$ cat src/rtl/pid_seq.sv
// pid_seq: runs one ADC -> PID -> PWM update sequence per decimated trigger,
// with per-wait-state timeout, sticky overrun/fault flags and a cycle counter.
module pid_seq #(
  parameter int DW    = 12,
  parameter int DECIM = 1,
  parameter int TMO   = 1023
) (
  input  logic          clk,
  input  logic          rst,
  input  logic          trig,
  input  logic          enable,
  input  logic          adc_done,
  input  logic [DW-1:0] adc_data,
  input  logic          pid_done,
  input  logic          pwm_ready,
  input  logic          flag_clr,
  output logic          adc_start,
  output logic          pid_start,
  output logic [DW-1:0] pid_meas,
  output logic          pwm_load,
  output logic          busy,
  output logic          overrun,
  output logic          fault,
  output logic [15:0]   cycle_cnt
);

  typedef enum logic [2:0] {
    IDLE, ADC_REQ, ADC_WAIT, PID_REQ, PID_WAIT, PWM_WAIT, PWM_LOAD
  } state_t;

  state_t        state_q, state_d;
  logic          trigMeta_q, trigSync_q, trigPrev_q;
  logic          qualEdge, launchEdge;
  logic [7:0]    decimCnt_q, decimCnt_d;
  logic [15:0]   tmoCnt_q, tmoCnt_d;
  logic          inWait, waitExit, tmoExpired;
  logic [DW-1:0] meas_q, meas_d;
  logic [15:0]   cycleCnt_q, cycleCnt_d;
  logic          overrun_q, overrun_d, overrunSet;
  logic          fault_q, fault_d, faultSet;

  // trig is asynchronous: two flops to resolve metastability, a third for edge detection
  always_ff @(posedge clk or posedge rst) begin
    if (rst) begin
      trigMeta_q <= 1'b0;
      trigSync_q <= 1'b0;
      trigPrev_q <= 1'b0;
    end else begin
      trigMeta_q <= trig;
      trigSync_q <= trigMeta_q;
      trigPrev_q <= trigSync_q;
    end
  end

  assign qualEdge = trigSync_q & ~trigPrev_q;

  // Decimation runs independently of the FSM so the launch phase never drifts
  always_comb begin
    decimCnt_d = decimCnt_q;
    launchEdge = 1'b0;
    if (qualEdge) begin
      if (decimCnt_q == 8'(DECIM - 1)) begin
        decimCnt_d = '0;
        launchEdge = 1'b1;
      end else begin
        decimCnt_d = decimCnt_q + 8'd1;
      end
    end
  end

  assign tmoExpired = (tmoCnt_q == 16'(TMO - 1));

  always_comb begin
    state_d  = state_q;
    meas_d   = meas_q;
    inWait   = 1'b0;
    waitExit = 1'b0;
    faultSet = 1'b0;
    case (state_q)
      IDLE:     if (launchEdge && enable) state_d = ADC_REQ;
      ADC_REQ:  state_d = ADC_WAIT;
      ADC_WAIT: begin
        inWait   = 1'b1;
        waitExit = adc_done;
        if (adc_done) begin
          meas_d  = adc_data;
          state_d = PID_REQ;
        end
      end
      PID_REQ:  state_d = PID_WAIT;
      PID_WAIT: begin
        inWait   = 1'b1;
        waitExit = pid_done;
        if (pid_done) state_d = PWM_WAIT;
      end
      PWM_WAIT: begin
        inWait   = 1'b1;
        waitExit = pwm_ready;
        if (pwm_ready) state_d = PWM_LOAD;
      end
      PWM_LOAD: state_d = IDLE;
      default:  state_d = IDLE;
    endcase
    // Exit condition outranks expiry, so a response on the last allowed cycle still counts
    if (inWait && !waitExit && tmoExpired) begin
      faultSet = 1'b1;
      state_d  = IDLE;
    end
  end

  assign tmoCnt_d   = (inWait && !waitExit) ? tmoCnt_q + 16'd1 : '0;
  assign overrunSet = launchEdge && (state_q != IDLE);
  assign overrun_d  = overrunSet | (overrun_q & ~flag_clr);
  assign fault_d    = faultSet | (fault_q & ~flag_clr);
  assign cycleCnt_d = (state_q == PWM_LOAD) ? cycleCnt_q + 16'd1 : cycleCnt_q;

  always_ff @(posedge clk or posedge rst) begin
    if (rst) begin
      state_q    <= IDLE;
      decimCnt_q <= '0;
      tmoCnt_q   <= '0;
      meas_q     <= '0;
      cycleCnt_q <= '0;
      overrun_q  <= 1'b0;
      fault_q    <= 1'b0;
    end else begin
      state_q    <= state_d;
      decimCnt_q <= decimCnt_d;
      tmoCnt_q   <= tmoCnt_d;
      meas_q     <= meas_d;
      cycleCnt_q <= cycleCnt_d;
      overrun_q  <= overrun_d;
      fault_q    <= fault_d;
    end
  end

  assign adc_start = (state_q == ADC_REQ);
  assign pid_start = (state_q == PID_REQ);
  assign pwm_load  = (state_q == PWM_LOAD);
  assign busy      = (state_q != IDLE);
  assign pid_meas  = meas_q;
  assign overrun   = overrun_q;
  assign fault     = fault_q;
  assign cycle_cnt = cycleCnt_q;

endmodule
$ cat config.mk
export PLATFORM = asap7
export DESIGN_NAME = pid_seq
export DESIGN_NICKNAME = d
export VERILOG_FILES = /design/src/rtl/pid_seq.sv
export SDC_FILE = /design/constraint.sdc
export NUM_CORES = 1
export LEC_CHECK = 0
export ABC_AREA = 1
export BUFFER_PORTS_ARGS = -buffer_cell BUFx3_ASAP7_75t_R
export CAP_MARGIN = 20
export CORE_ASPECT_RATIO = 0.6
export CORE_MARGIN = 1.2
export CORE_UTILIZATION = 45
export CORNER = WC
export CTS_BUF_LIST = BUFx2_ASAP7_75t_R
export DETAILED_ROUTE_END_ITERATION = 12
export PLACE_DENSITY = 0.7
export SYNTH_ARGS = -nofsm -noshare
export SYNTH_HDL_FRONTEND = slang
export SYNTH_SLANG_ARGS = --single-unit
$ cat constraint.sdc
# times in ps, capacitances in fF
create_clock -name clk -period 970 [get_ports clk]
set_input_delay 97 -clock clk [delete_from_list [all_inputs] [get_ports clk]]
set_output_delay 97 -clock clk [all_outputs]
set_load 2 [all_outputs]
==> results of run 1 <==
[flip-flops by register name, indices dropped and copies added (netlist names)]
name and count:
cycle_cnt 16, tmoCnt_q 16, pid_meas 12, decimCnt_q 8, state_q 3, fault 1
overrun 1, trigMeta_q 1, trigPrev_q 1, trigSync_q 1
[through the flow]
step	power [uW]	utilization, %	hold slack, ps
3_5_place_dp	140	55.5	70.4
2_1_floorplan	122	-	67.2
6_report	169	56.8	18.9
3_3_place_gp	139	55.5	70.1
4_1_cts	170	56.8	14.2
5_1_grt	177	56.8	4.71
[cell type report]
cell class	instances	area share, %
Multi-Input combinational cell	189	36.0
Sequential cell	60	40.6
Inverter	62	5.15
Tap cell	56	2.91
Clock buffer	10	1.30
Tie cell	60	4.68
Clock inverter	6	0.702
Timing Repair Buffer	56	8.66
[worst paths after layout]
| kind | start | endpoint | slack (ps) | cells past startpoint |
|---|---|---|---|---|
| hold / removal | trig | trigMeta_q | 19 | 2 |
| max in group asynchronous | rst | decimCnt_q[1] | 751 | 3 |
| setup / recovery | state_q[1] | tmoCnt_q[13] | 486 | 7 |
| hold reg to reg | trigMeta_q | trigSync_q | 68 | 1 |
| min in group asynchronous | rst | trigMeta_q | 22 | 2 |
| setup reg to reg | state_q[1] | tmoCnt_q[13] | 486 | 7 |
[report_power, final]
part           leakage (uW)  total, uW  internal, uW  switching [uW]
Combinational         0.420       69.3          33.2            35.7
Sequential            0.121       69.0          57.7            11.2
Clock                0.0147       30.3          9.71            20.5
Total                 0.555        169           101            67.3
[synthesized netlist by cell type, types with 2 or more instances]
cell and n:
DFFASRHQNx1 60, INVx1 58, NOR2x1 30, AND3x1 29, AO21x1 26, NAND2x1 23
XOR2x2 19, AND2x2 9, NAND3x1 9, AOI21x1 8, NOR3x1 5, OA21x2 5
OR3x1 5, BUFx2 4, OAI21x1 4, AND2x4 3, NOR2x2 3, OR4x1 3
AND4x1 2, INVx2 2, OAI22x1 2
[worst register-to-register path: stages (launching register included)]
cell	delay [ps]
DFFASRHQNx1	138
INVx2	39
AND3x2	85
AND2x4	51
NOR2x2	46
INVx6	32
AND2x4	36
AND2x4	25
[layer usage]
metal / part of all wire, % / vias up
M1: - / 1177
M7: 0 / -
M5: 2.8 / 0
M6: 0 / 0
M2: 46 / 1666
M3: 42 / 159
M4: 9.3 / 31
[cells in the final DEF (no fill, tap or decap), types with 3 or more instances in the layout]
master        n
DFFASRHQNx1  60
TIEHIx1      60
INVx1        57
BUFx3        53
NOR2x1       30
AND3x1       29
AO21x1       26
NAND2x1      23
XOR2x2       19
BUFx2        13
AND2x2        9
NAND3x1       9
AOI21x1       8
OA21x2        5
NOR3x1        5
INVx2         5
OR3x1         5
OAI21x1       4
INVx3         4
NOR2x2        3
OR4x1         3
AND2x4        3
[kinds of logic (layout without fill, tap and decap cells)]
family | count (synthesis) | after routing | share of synthesized area [%]
AND/OR/NAND/NOR | 125 | 125 | 27.3
buffers and inverters | 68 | 134 | 7.35
flip-flops | 60 | 60 | 49.0
AO/OA/AOI/OAI | 45 | 45 | 9.64
XOR/XNOR | 19 | 19 | 6.57
other | 1 | 60 | 0.0943
==> results.md, run 1 <==
- Largest net degree at the start of global routing: 32
- Max rail drop VDD: roughly 0.86 mV
- Worst Hold Class: in -> reg
- Area of placed instances: between 50 and 60 um2
- HPWL Detailed: 647 um
- CTS tree: built
- Area leader, netlist: DFFASRHQNx1
- Worst setup EP type: flip-flop
- Synth cell types: 30
- Placed cell count: between 400 and 500
- Post-Synthesis Cells: 318
- Clock skew: ~9.7 ps
- P&R area growth vs syn: 20.8%
- Routed vias: between 3000 and 4000
- CP bufs+invs: 2
- Setup Viol. Count Final: 0
- Sink Count: 60
- GR Layer Usage M3: ~11%
- M2 Wirelength: 384 um
- Synth Register Bits: 60
- FF/Latch Area: around 23 um2
- Setup TNS Final: 0 ps
- Global routing usage on M2: roughly 17%
- IO buf count: 53
- Die Wd: between 15 and 20 um
- Post-synth ARST share: 100%
- Fill cells: ~510
- ANT cells: 0
- PwrDens: 3010 mW/mm2
- Total wire length: roughly 840 um
- CP required: 1032 ps
- CP cell instances: INVx2 > AND3x2 > AND2x4 > NOR2x2 > INVx6 > AND2x4 > AND2x4
- Post-route ant nets: 0
- GR Util All Layers: between 6 and 7%
- GRT busiest layer: M2
- Synth Flop Type: DFFASRHQNx1
- Fin worst setup slack: 486 ps
- Layout Cells excl Fill: about 500
- Cell mode on critical path: AND2x4
- Yosys warning count: 1
- Yosys top cell area share: 49.0%
- Worst slack at placement: 501 ps
- Multi-input logic area: around 20 um2
- M4 Use GR: 3.16%
- GR Overflow Total: 0
- Clock latency on the worst-skew pair: 94 ps
- Transition time at the pin with the least slew margin: 207 ps
- Syn avg cell area: between 0.1 and 0.15 um2
- I/O pin total: 54
- Max-Cap Viols: 0
- Slew Limit Fails: 0
- WL M4: roughly 78 um
- Postcts setup bufs: 0
- Sequential share of the synthesized area: a little under 50%
- Routed len/inst: around 1.7 um
- CTS H-tree lvls: 3
- Placer Congestion: roughly 0.54
- Startpoint class of the critical path: flip-flop
- # rows: 28
- Clk slew on worst S/H paths: around 51 ps
- Tcrit/Tclk final: between 40% and 50%
- Post-cts repair resize count: 0
- Crit path largest cell delay: roughly 140 ps
- Die ar.: 159 um2
- Status: complete, no violations
- Initial Util: roughly 47%
- First-pass GRT wire length: 1370 um
- Share of post-route cells with drive strength above 1: 26.9%
- Final #Nets: approximately 460
- DRT Pass-1 Iters: 3
- Hold buffers post-CTS: 2
- Mapped Area: between 40 and 50 um2
- Detailed-route vias per instance: around 6
- Kind of cell adding the most delay to the critical path: simple AND/OR/NAND/NOR gates
- Crit path arrival time: between 500 and 600 ps
- Slowest cell on crit path: DFFASRHQNx1
- RSZ-0062 raised after global routing: false
- WS Path Type: reg -> reg
- Relative slew slack: roughly 35%
- Core Region: 98.8 um2
- Post-Layout Inst Area: around 56 um2
- DRT iter0 DRCs: ~80
- Final Hold Viols: 0
- Vias in the first global route: ~2700
- Final min period: 484 ps
- Max Clk Rate: slightly above 2000 MHz
- Worst-path fanout max: 15
- DRC viols: 0
- Die Ht: between 10 and 15 um
- Synth top area cells: DFFASRHQNx1 (49%), XOR2x2 (6.6%), NOR2x1 (5.7%), AND3x1 (5.5%), INVx1 (5.5%)
- Total CTS buffers: 9
- Max clock buf depth: 2
- Pleak: 0.555 uW
- Root buffer cell: BUFx2
- M3 wire len: between 300 and 400 um
(Power assumes the default switching activity.)
==> run 2, diff against run 1 <==
--- a/config.mk
+++ b/config.mk
@@ -5,7 +5,7 @@
 export SDC_FILE = /design/constraint.sdc
 export NUM_CORES = 1
 export LEC_CHECK = 0
-export ABC_AREA = 1
+export ABC_AREA = 0
 export BUFFER_PORTS_ARGS = -buffer_cell BUFx3_ASAP7_75t_R
 export CAP_MARGIN = 20
 export CORE_ASPECT_RATIO = 0.6
@@ -14,7 +14,7 @@
 export CORNER = WC
 export CTS_BUF_LIST = BUFx2_ASAP7_75t_R
 export DETAILED_ROUTE_END_ITERATION = 12
-export PLACE_DENSITY = 0.7
+export PLACE_DENSITY = 0.73
 export SYNTH_ARGS = -nofsm -noshare
 export SYNTH_HDL_FRONTEND = slang
 export SYNTH_SLANG_ARGS = --single-unit
==> constraint.sdc (replaced) <==
# times in ps, capacitances in fF
create_clock -name clk -period 410 [get_ports clk]
set_input_delay 41 -clock clk [delete_from_list [all_inputs] [get_ports clk]]
set_output_delay 41 -clock clk [all_outputs]
set_load 2 [all_outputs]
==> run 2 against run 1 <==
The run now ends with negative setup slack unresolved; cell count increased by 3.8%; sequential share of layout area is 0.87 points lower; final area grew 2.2%; sequential cell count unchanged; synthesized area is 11% lower; count of clock-buffer cells in the layout unchanged; worst setup slack got worse by 540 ps; first-iteration DRC count down 5.1%; maximum frequency increased by 3.4%; global-route usage rose by 0.34 points; clock skew shrank 1.0 ps; via count grew 2.5%.
==> results.md, run 2 <==
- Detailed-route vias per instance: 6.00 (-1.3%)
- HPWL Detailed: 592 um (-8.5%)
- Largest net degree at the start of global routing: 39 (+22%)
- CTS H-tree lvls: 3 (unchanged)
- Worst-path fanout max: 4 (-11)
- Share of post-route cells with drive strength above 1: 46.4% (+19 points)
- Violated checks: negative setup slack
- Max Clk Rate: 2140 MHz (+3.4%)
- Sequential share of the synthesized area: 55.4% (+6.3 points)
- Final min period: 468 ps (-15.7 ps)
- Yosys top cell area share: 55.4% (+6.3 points)
- Post-route ant nets: 0 (unchanged)
- Compound-cell area share of the yosys netlist: 11.0% (+1.4 points)
- CTS tree: built
- Most common cell in the netlist: DFFASRHQNx1
- Die ar.: 144 um2 (-9.3%)
- XOR/XNOR Fraction of Synth Area: 8.59% (+2.0 points)
- Max clock buf depth: 2 (unchanged)
- GR Util All Layers: 7.05% (+0.34 points)
- # rows: 26 (-7.1%)
- Synth cell types: 27 (-10%)
- Die Ht: 9.80 um (-4.5%)
- Vias in the first global route: 2778 (+1.3%)
- Clock skew: 8.69 ps (-1.01 ps)
- Most common cell after layout, fill and taps aside: BUFx2
- Routed vias: 3109 (+2.5%)
- Worst Hold Class: in -> reg
- Relative slew slack: 42.9% (+7.6 points)
- Syn avg cell area: 0.159 um2 (+8.7%)
- Max-Cap Viols: 0 (unchanged)
- Tcrit/Tclk final: 114% (+64 points)
- Clock latency on the worst-skew pair: 95 ps (about the same)
- Core Region: 86.1 um2 (-13%)
- PwrDens: 7600 mW/mm2 (+150%)
- First-pass GRT wire length: 1310 um (-4.9%)
- Area share of fa/ha/maj cells after synthesis: 0% (unchanged)
- Final #Nets: 481 (+5.0%)
- Pleak: 0.644 uW (+16%)
- Total wire length: 832 um (-0.48%)
- Main combinational cell family by area after synthesis: simple AND/OR/NAND/NOR gates
- Yosys warning count: 1 (unchanged)
- Synth Register Bits: 60 (unchanged)
- CP required: 477 ps (-555 ps)
- I/O pin total: 54 (unchanged)
- Slew Limit Fails: 0 (unchanged)
- WS Path Type: reg -> reg
- IO buf count: 53 (unchanged)
- Area leader, netlist: DFFASRHQNx1
- Mapped Area: 41.1 um2 (-11%)
- Fin worst setup slack: -58.2 ps (-544 ps)
- Clk slew on worst S/H paths: 49 ps (-2 ps)
- Worst setup EP type: flip-flop
- Initial Util: 47.7% (+0.77 points)
- Commonest non-fill, non-tap cells in the layout: BUFx2 (81), BUFx3 (61), DFFASRHQNx1 (60), TIEHIx1 (60), INVx1 (39)
- RSZ-0062 raised after global routing: true
- P&R area growth vs syn: 39.5%
- GR Overflow Total: 0 (unchanged)
- Routed len/inst: 1.61 um (-4.1%)
- Post-synth ARST share: 100% (unchanged)
- Max rail drop VDD: 2.19 mV (+150%)
- Sink Count: 60 (unchanged)
- Final core utilization: 66.6% (+9.8 points)
- Total CTS buffers: 9 (unchanged)
- DRC viols: 0 (unchanged)
- DRT Pass-1 Iters: 3 (unchanged)
- Crit path arrival time: 536 ps (-10 ps)
- Synth top cells by count: DFFASRHQNx1 (60), INVx1 (42), AND3x1 (18), OA21x2 (17), OR3x1 (17)
- Synth Flop Type: DFFASRHQNx1
- Die Wd: 14.7 um (-5.0%)
- Status: finished, violations left
- Transition time at the pin with the least slew margin: 183 ps (-24.2 ps)
- Layout Cells excl Fill: 518 (+3.8%)
- Startpoint class of the critical path: flip-flop
- Synth top area cells: DFFASRHQNx1 (55%), XNOR2x2 (5.5%), INVx1 (4.5%), OA21x2 (4.2%), AND3x1 (3.8%)
- Post-Synthesis Cells: 259 (-19%)
- ANT cells: 0 (unchanged)
- Placer Congestion: 0.574 (+7.2%)
- Setup Viol. Count Final: 17 (+17)
- DRT iter0 DRCs: 75 (-5.1%)
- Final Hold Viols: 0 (unchanged)
- Simple-gate share of the synthesized area: 19.6% (-7.8 points)
- Placed cell count: 452 (-6.0%)
- Root buffer cell: BUFx2
## run 2: changes by cell type in the layout (fill, tap and decap cells not counted), moves of 12 or more
cell,delta
NAND2x1,-13
OR3x1,+12
BUFx2,+68
INVx1,-18
AO21x1,-13
NOR2x1,-28
XNOR2x2,+14
OA21x2,+12
## run 2: path summary, 6_finish.rpt
path,cells past startpoint,from,slack (ps),to
worst min-delay path,3,adc_done,11,pid_meas[8]
max in group asynchronous,5,rst,236,trigMeta_q
worst max-delay path,5,tmoCnt_q[2],-58,tmoCnt_q[14]
min in group asynchronous,4,rst,33,cycle_cnt[11]
worst max register to register,5,tmoCnt_q[2],-58,tmoCnt_q[14]
worst min register to register,1,trigMeta_q,70,trigSync_q
## run 2: cell families (layout without fill, tap and decap cells)
logic type | after synthesis | in the layout
AO/OA/AOI/OAI | 44 | 44
XOR/XNOR | 22 | 22
buffers and inverters | 47 | 195
flip-flops | 60 | 60
other | 1 | 60
AND/OR/NAND/NOR | 85 | 85
## run 2: cell type report
type,instances,area [um2]
Clock buffer,10,0.729
Clock inverter,6,0.394
Fill cell,451,28.8
Inverter,42,1.90
Multi-Input combinational cell,151,16.2
Sequential cell,60,22.7
Tap cell,52,1.52
Tie cell,60,2.62
Timing Repair Buffer,137,11.2
## run 2: layer usage
layer | wire, um | vias up | GRT usage (%)
M1 | - | 1201 | -
M2 | 343 | 1681 | 17.4
M3 | 374 | 187 | 12.0
M4 | 84 | 40 | 3.14
M5 | 30 | 0 | 2.47
M6 | 0 | 0 | 0
M7 | 0 | - | 0
## run 2: what timing repair did
| action | 4_1_cts | 5_1_grt |
|---|---|---|
| cloned | 0 | 2 |
| hold endpoints to repair | 52 | 14 |
| gates resized for setup | 2 | 15 |
| hold buffers | 32 | 1 |
| setup buffers | 4 | 12 |
| endpoints found under the setup margin | 15 | 26 |
| pin swaps | 7 | 10 |
## run 2: metrics by stage
| stage | total power (uW) | area (um2) | setup WS, ps | TNS [ps] | hold slack, ps |
|---|---|---|---|---|---|
| floorplan | 293 | 43.7 | -109 | -558 | 22.1 |
| global placement | 350 | 52.1 | -49.9 | -368 | 45.7 |
| detailed placement | 354 | 52.1 | -54.7 | -412 | 45.7 |
| CTS | 429 | 55.9 | -55.8 | -385 | 1.84 |
| global route | 455 | 57.3 | -66.8 | -651 | 0.591 |
| finish | 436 | 57.3 | -58.2 | -504 | 11.5 |
## run 2: worst max-delay path: stages (launching register included)
cell and delay, ps:
DFFASRHQNx1 99, OR5x2 92, OR4x2 68, OR5x1 94, XOR2x2 62, AND2x4 27
## run 2: power breakdown
group / switching, uW / internal, uW / total [uW]
clock: 48.4 / 23.0 / 71.3
sequential: 14.4 / 144 / 158
combinational: 93.8 / 112 / 206
==> run 3, diff against run 2 <==
--- a/config.mk
+++ b/config.mk
@@ -6,7 +6,6 @@
 export NUM_CORES = 1
 export LEC_CHECK = 0
 export ABC_AREA = 0
-export BUFFER_PORTS_ARGS = -buffer_cell BUFx3_ASAP7_75t_R
 export CAP_MARGIN = 20
 export CORE_ASPECT_RATIO = 0.6
 export CORE_MARGIN = 1.2
@@ -14,7 +13,8 @@
 export CORNER = WC
 export CTS_BUF_LIST = BUFx2_ASAP7_75t_R
 export DETAILED_ROUTE_END_ITERATION = 12
-export PLACE_DENSITY = 0.73
+export DONT_BUFFER_PORTS = 1
+export PLACE_DENSITY = 0.67
 export SYNTH_ARGS = -nofsm -noshare
 export SYNTH_HDL_FRONTEND = slang
 export SYNTH_SLANG_ARGS = --single-unit
==> run 3 against run 2 <==
The run still ends with negative setup slack unresolved; maximum frequency grew 0.32%; hold slack gained 11 ps; count of clock-buffer cells in the layout shrank 1; wire length shrank 4.3%; sequential power is essentially flat; first-iteration DRC count shrank 28%; largest power group unchanged.
==> results.md, run 3 (same netlist as run 2, synthesis figures left out) <==
- Routed len/inst: 1.70 um (+5.9%)
- Tcrit/Tclk final: 114% (-0.36 points)
- Routed vias: 2871 (-7.7%)
- Worst-path fanout max: 4 (unchanged)
- Seq pwr share: 39.4% (+3.1 points)
- PwrDens: 7620 mW/mm2 (+0.25%)
- Clk slew on worst S/H paths: 45 ps (-4 ps)
- Setup TNS Final: -433 ps (+71.3 ps)
- Area of placed instances: 47.4 um2 (-9.0%)
- Slew Limit Fails: 0 (unchanged)
- Max clock buf depth: 2 (unchanged)
- Share of post-route cells with drive strength above 1: 40.1% (-6.2 points)
- # rows: 26 (unchanged)
- Largest net degree at the start of global routing: 32 (-18%)
- Pleak: 0.520 uW (-19%)
- Worst setup EP type: flip-flop
- Crit path arrival time: 533 ps (-3 ps)
- Die ar.: 144 um2 (unchanged)
- Final #Nets: 432 (-10%)
- RSZ-0062 raised after global routing: true
- Max-Cap Viols: 0 (unchanged)
- CTS H-tree lvls: 3 (unchanged)
- Post-Layout Inst Area: 52.5 um2 (-8.3%)
- Violated checks: negative setup slack
- P&R area growth vs syn: 27.9%
- Pint: 249 uW (-11%)
- Clock skew: 8.64 ps (-0.0560 ps)
- DRC viols: 0 (unchanged)
- WS Path Type: reg -> reg
- DRT iter0 DRCs: 54 (-28%)
- Initial Util: 47.7% (unchanged)
- IO buf count: 0 (-100%)
- Max Clk Rate: 2140 MHz (+0.32%)
- Final Hold Viols: 0 (unchanged)
- WHS: 22.0 ps (+10.5 ps)
- Power, Total: 400 uW (-8.1%)
- Switching Share: 37.7% (+1.8 points)
- Most common cell after layout, fill and taps aside: BUFx2
- Detailed-route vias per instance: 6.13 (+2.2%)
- Setup Viol. Count Final: 15 (-2)
- Final min period: 467 ps (-1.49 ps)
- GR Overflow Total: 0 (unchanged)
- Vias in the first global route: 2559 (-7.9%)
- Final core utilization: 61.1% (-5.5 points)
- First-pass GRT wire length: 1260 um (-3.6%)
- Relative slew slack: 39.3% (-3.6 points)
- Die Wd: 14.7 um (unchanged)
- Placer Congestion: 0.564 (-1.8%)
- Total wire length: 796 um (-4.3%)
- Logic pwr share: 43.2% (-4.1 points)
- Total CTS buffers: 9 (unchanged)
- Startpoint class of the critical path: flip-flop
- Clock power share: 17.4% (+1.0 points)
- HPWL Detailed: 559 um (-5.7%)
- Sink Count: 60 (unchanged)
- Clock latency on the worst-skew pair: 94 ps (about the same)
- Core Region: 86.1 um2 (unchanged)
- Post-route ant nets: 0 (unchanged)
- ANT cells: 0 (unchanged)
- Max rail drop VDD: 2.22 mV (+1.2%)
- Die Ht: 9.80 um (unchanged)
- Root buffer cell: BUFx2
- Fill cells: 423 (-6.2%)
- Sw power: 151 uW (-3.6%)
- Commonest non-fill, non-tap cells in the layout: BUFx2 (92), DFFASRHQNx1 (60), TIEHIx1 (60)
- I/O pin total: 54 (unchanged)
- CP required: 476 ps (about the same)
- CTS tree: built
- GR Util All Layers: 6.92% (-0.13 points)
- Transition time at the pin with the least slew margin: 194 ps (+11.7 ps)
- Status: finished, violations left
- DRT Pass-1 Iters: 4 (+1)
- Worst Hold Class: in -> reg
- Fin worst setup slack: -56.7 ps (+1.49 ps)
==> run 3: changes by cell type in the layout (fill, tap and decap cells not counted), sizes merged <==
cell and change:
BUF -50
==> run 3: final cells by class <==
cell class	count	area (um2)	share of cell area, %
inverters	42	1.88	3.58
repair buffers	88	6.55	12.5
clock buffers	9	0.656	1.25
clock inverters	6	0.408	0.777
flip-flops and latches	60	22.7	43.3
tie cells	60	2.62	4.99
multi-input cells	151	16.2	30.8
well taps	52	1.52	2.89
==> run 3: metal layers <==
layer,vias to the layer above,wire (um),GRT usage [%]
M2,1554,316,16.2
M4,37,105,3.83
M3,178,337,11.9
M5,0,36,2.38
M1,1102,-,-
M6,0,0,0
M7,-,0,0
==> run 3: what timing repair did <==
| item | in CTS | in global routing |
|---|---|---|
| endpoints found under the setup margin | 17 | 23 |
| setup buffers | 3 | 1 |
| hold endpoints to repair | 44 | 28 |
| cloned | 0 | 0 |
| gates resized for setup | 2 | 5 |
| hold buffers | 49 | 1 |
| pin swaps | 5 | 4 |
==> run 3: worst paths after layout <==
kind	start	to	slack, ps	cells past startpoint
worst max-delay path	tmoCnt_q[2]	tmoCnt_q[14]	-57	5
worst min-delay path	trig	trigMeta_q	22	4
worst max register to register	tmoCnt_q[2]	tmoCnt_q[14]	-57	5
worst min register to register	trigMeta_q	trigSync_q	69	1
max in group asynchronous	rst	pid_meas[11]	282	5
min in group asynchronous	rst	decimCnt_q[0]	30	5
==> run 3: power groups by stage <==
stage	Combinational, uW	Sequential (uW)	Clock [uW]
finish	173	158	69.5
global route	182	159	76.2
CTS	171	158	70.9
detailed placement	156	162	0
global placement	155	161	0
floorplan	127	166	0
==> run 3: critical path, stage by stage (launching register included) <==
cell         delay [ps]
DFFASRHQNx1          99
OR5x2                92
OR4x2                68
OR5x1                95
XOR2x2               60
AND2x4               27
==> run 3: through the flow <==
step,cells,setup slack [ps]
floorplan,318,-109
finish,468,-56.7
global placement,399,-50.0
detailed placement,399,-53.8
global route,468,-66.7
CTS,466,-63.9
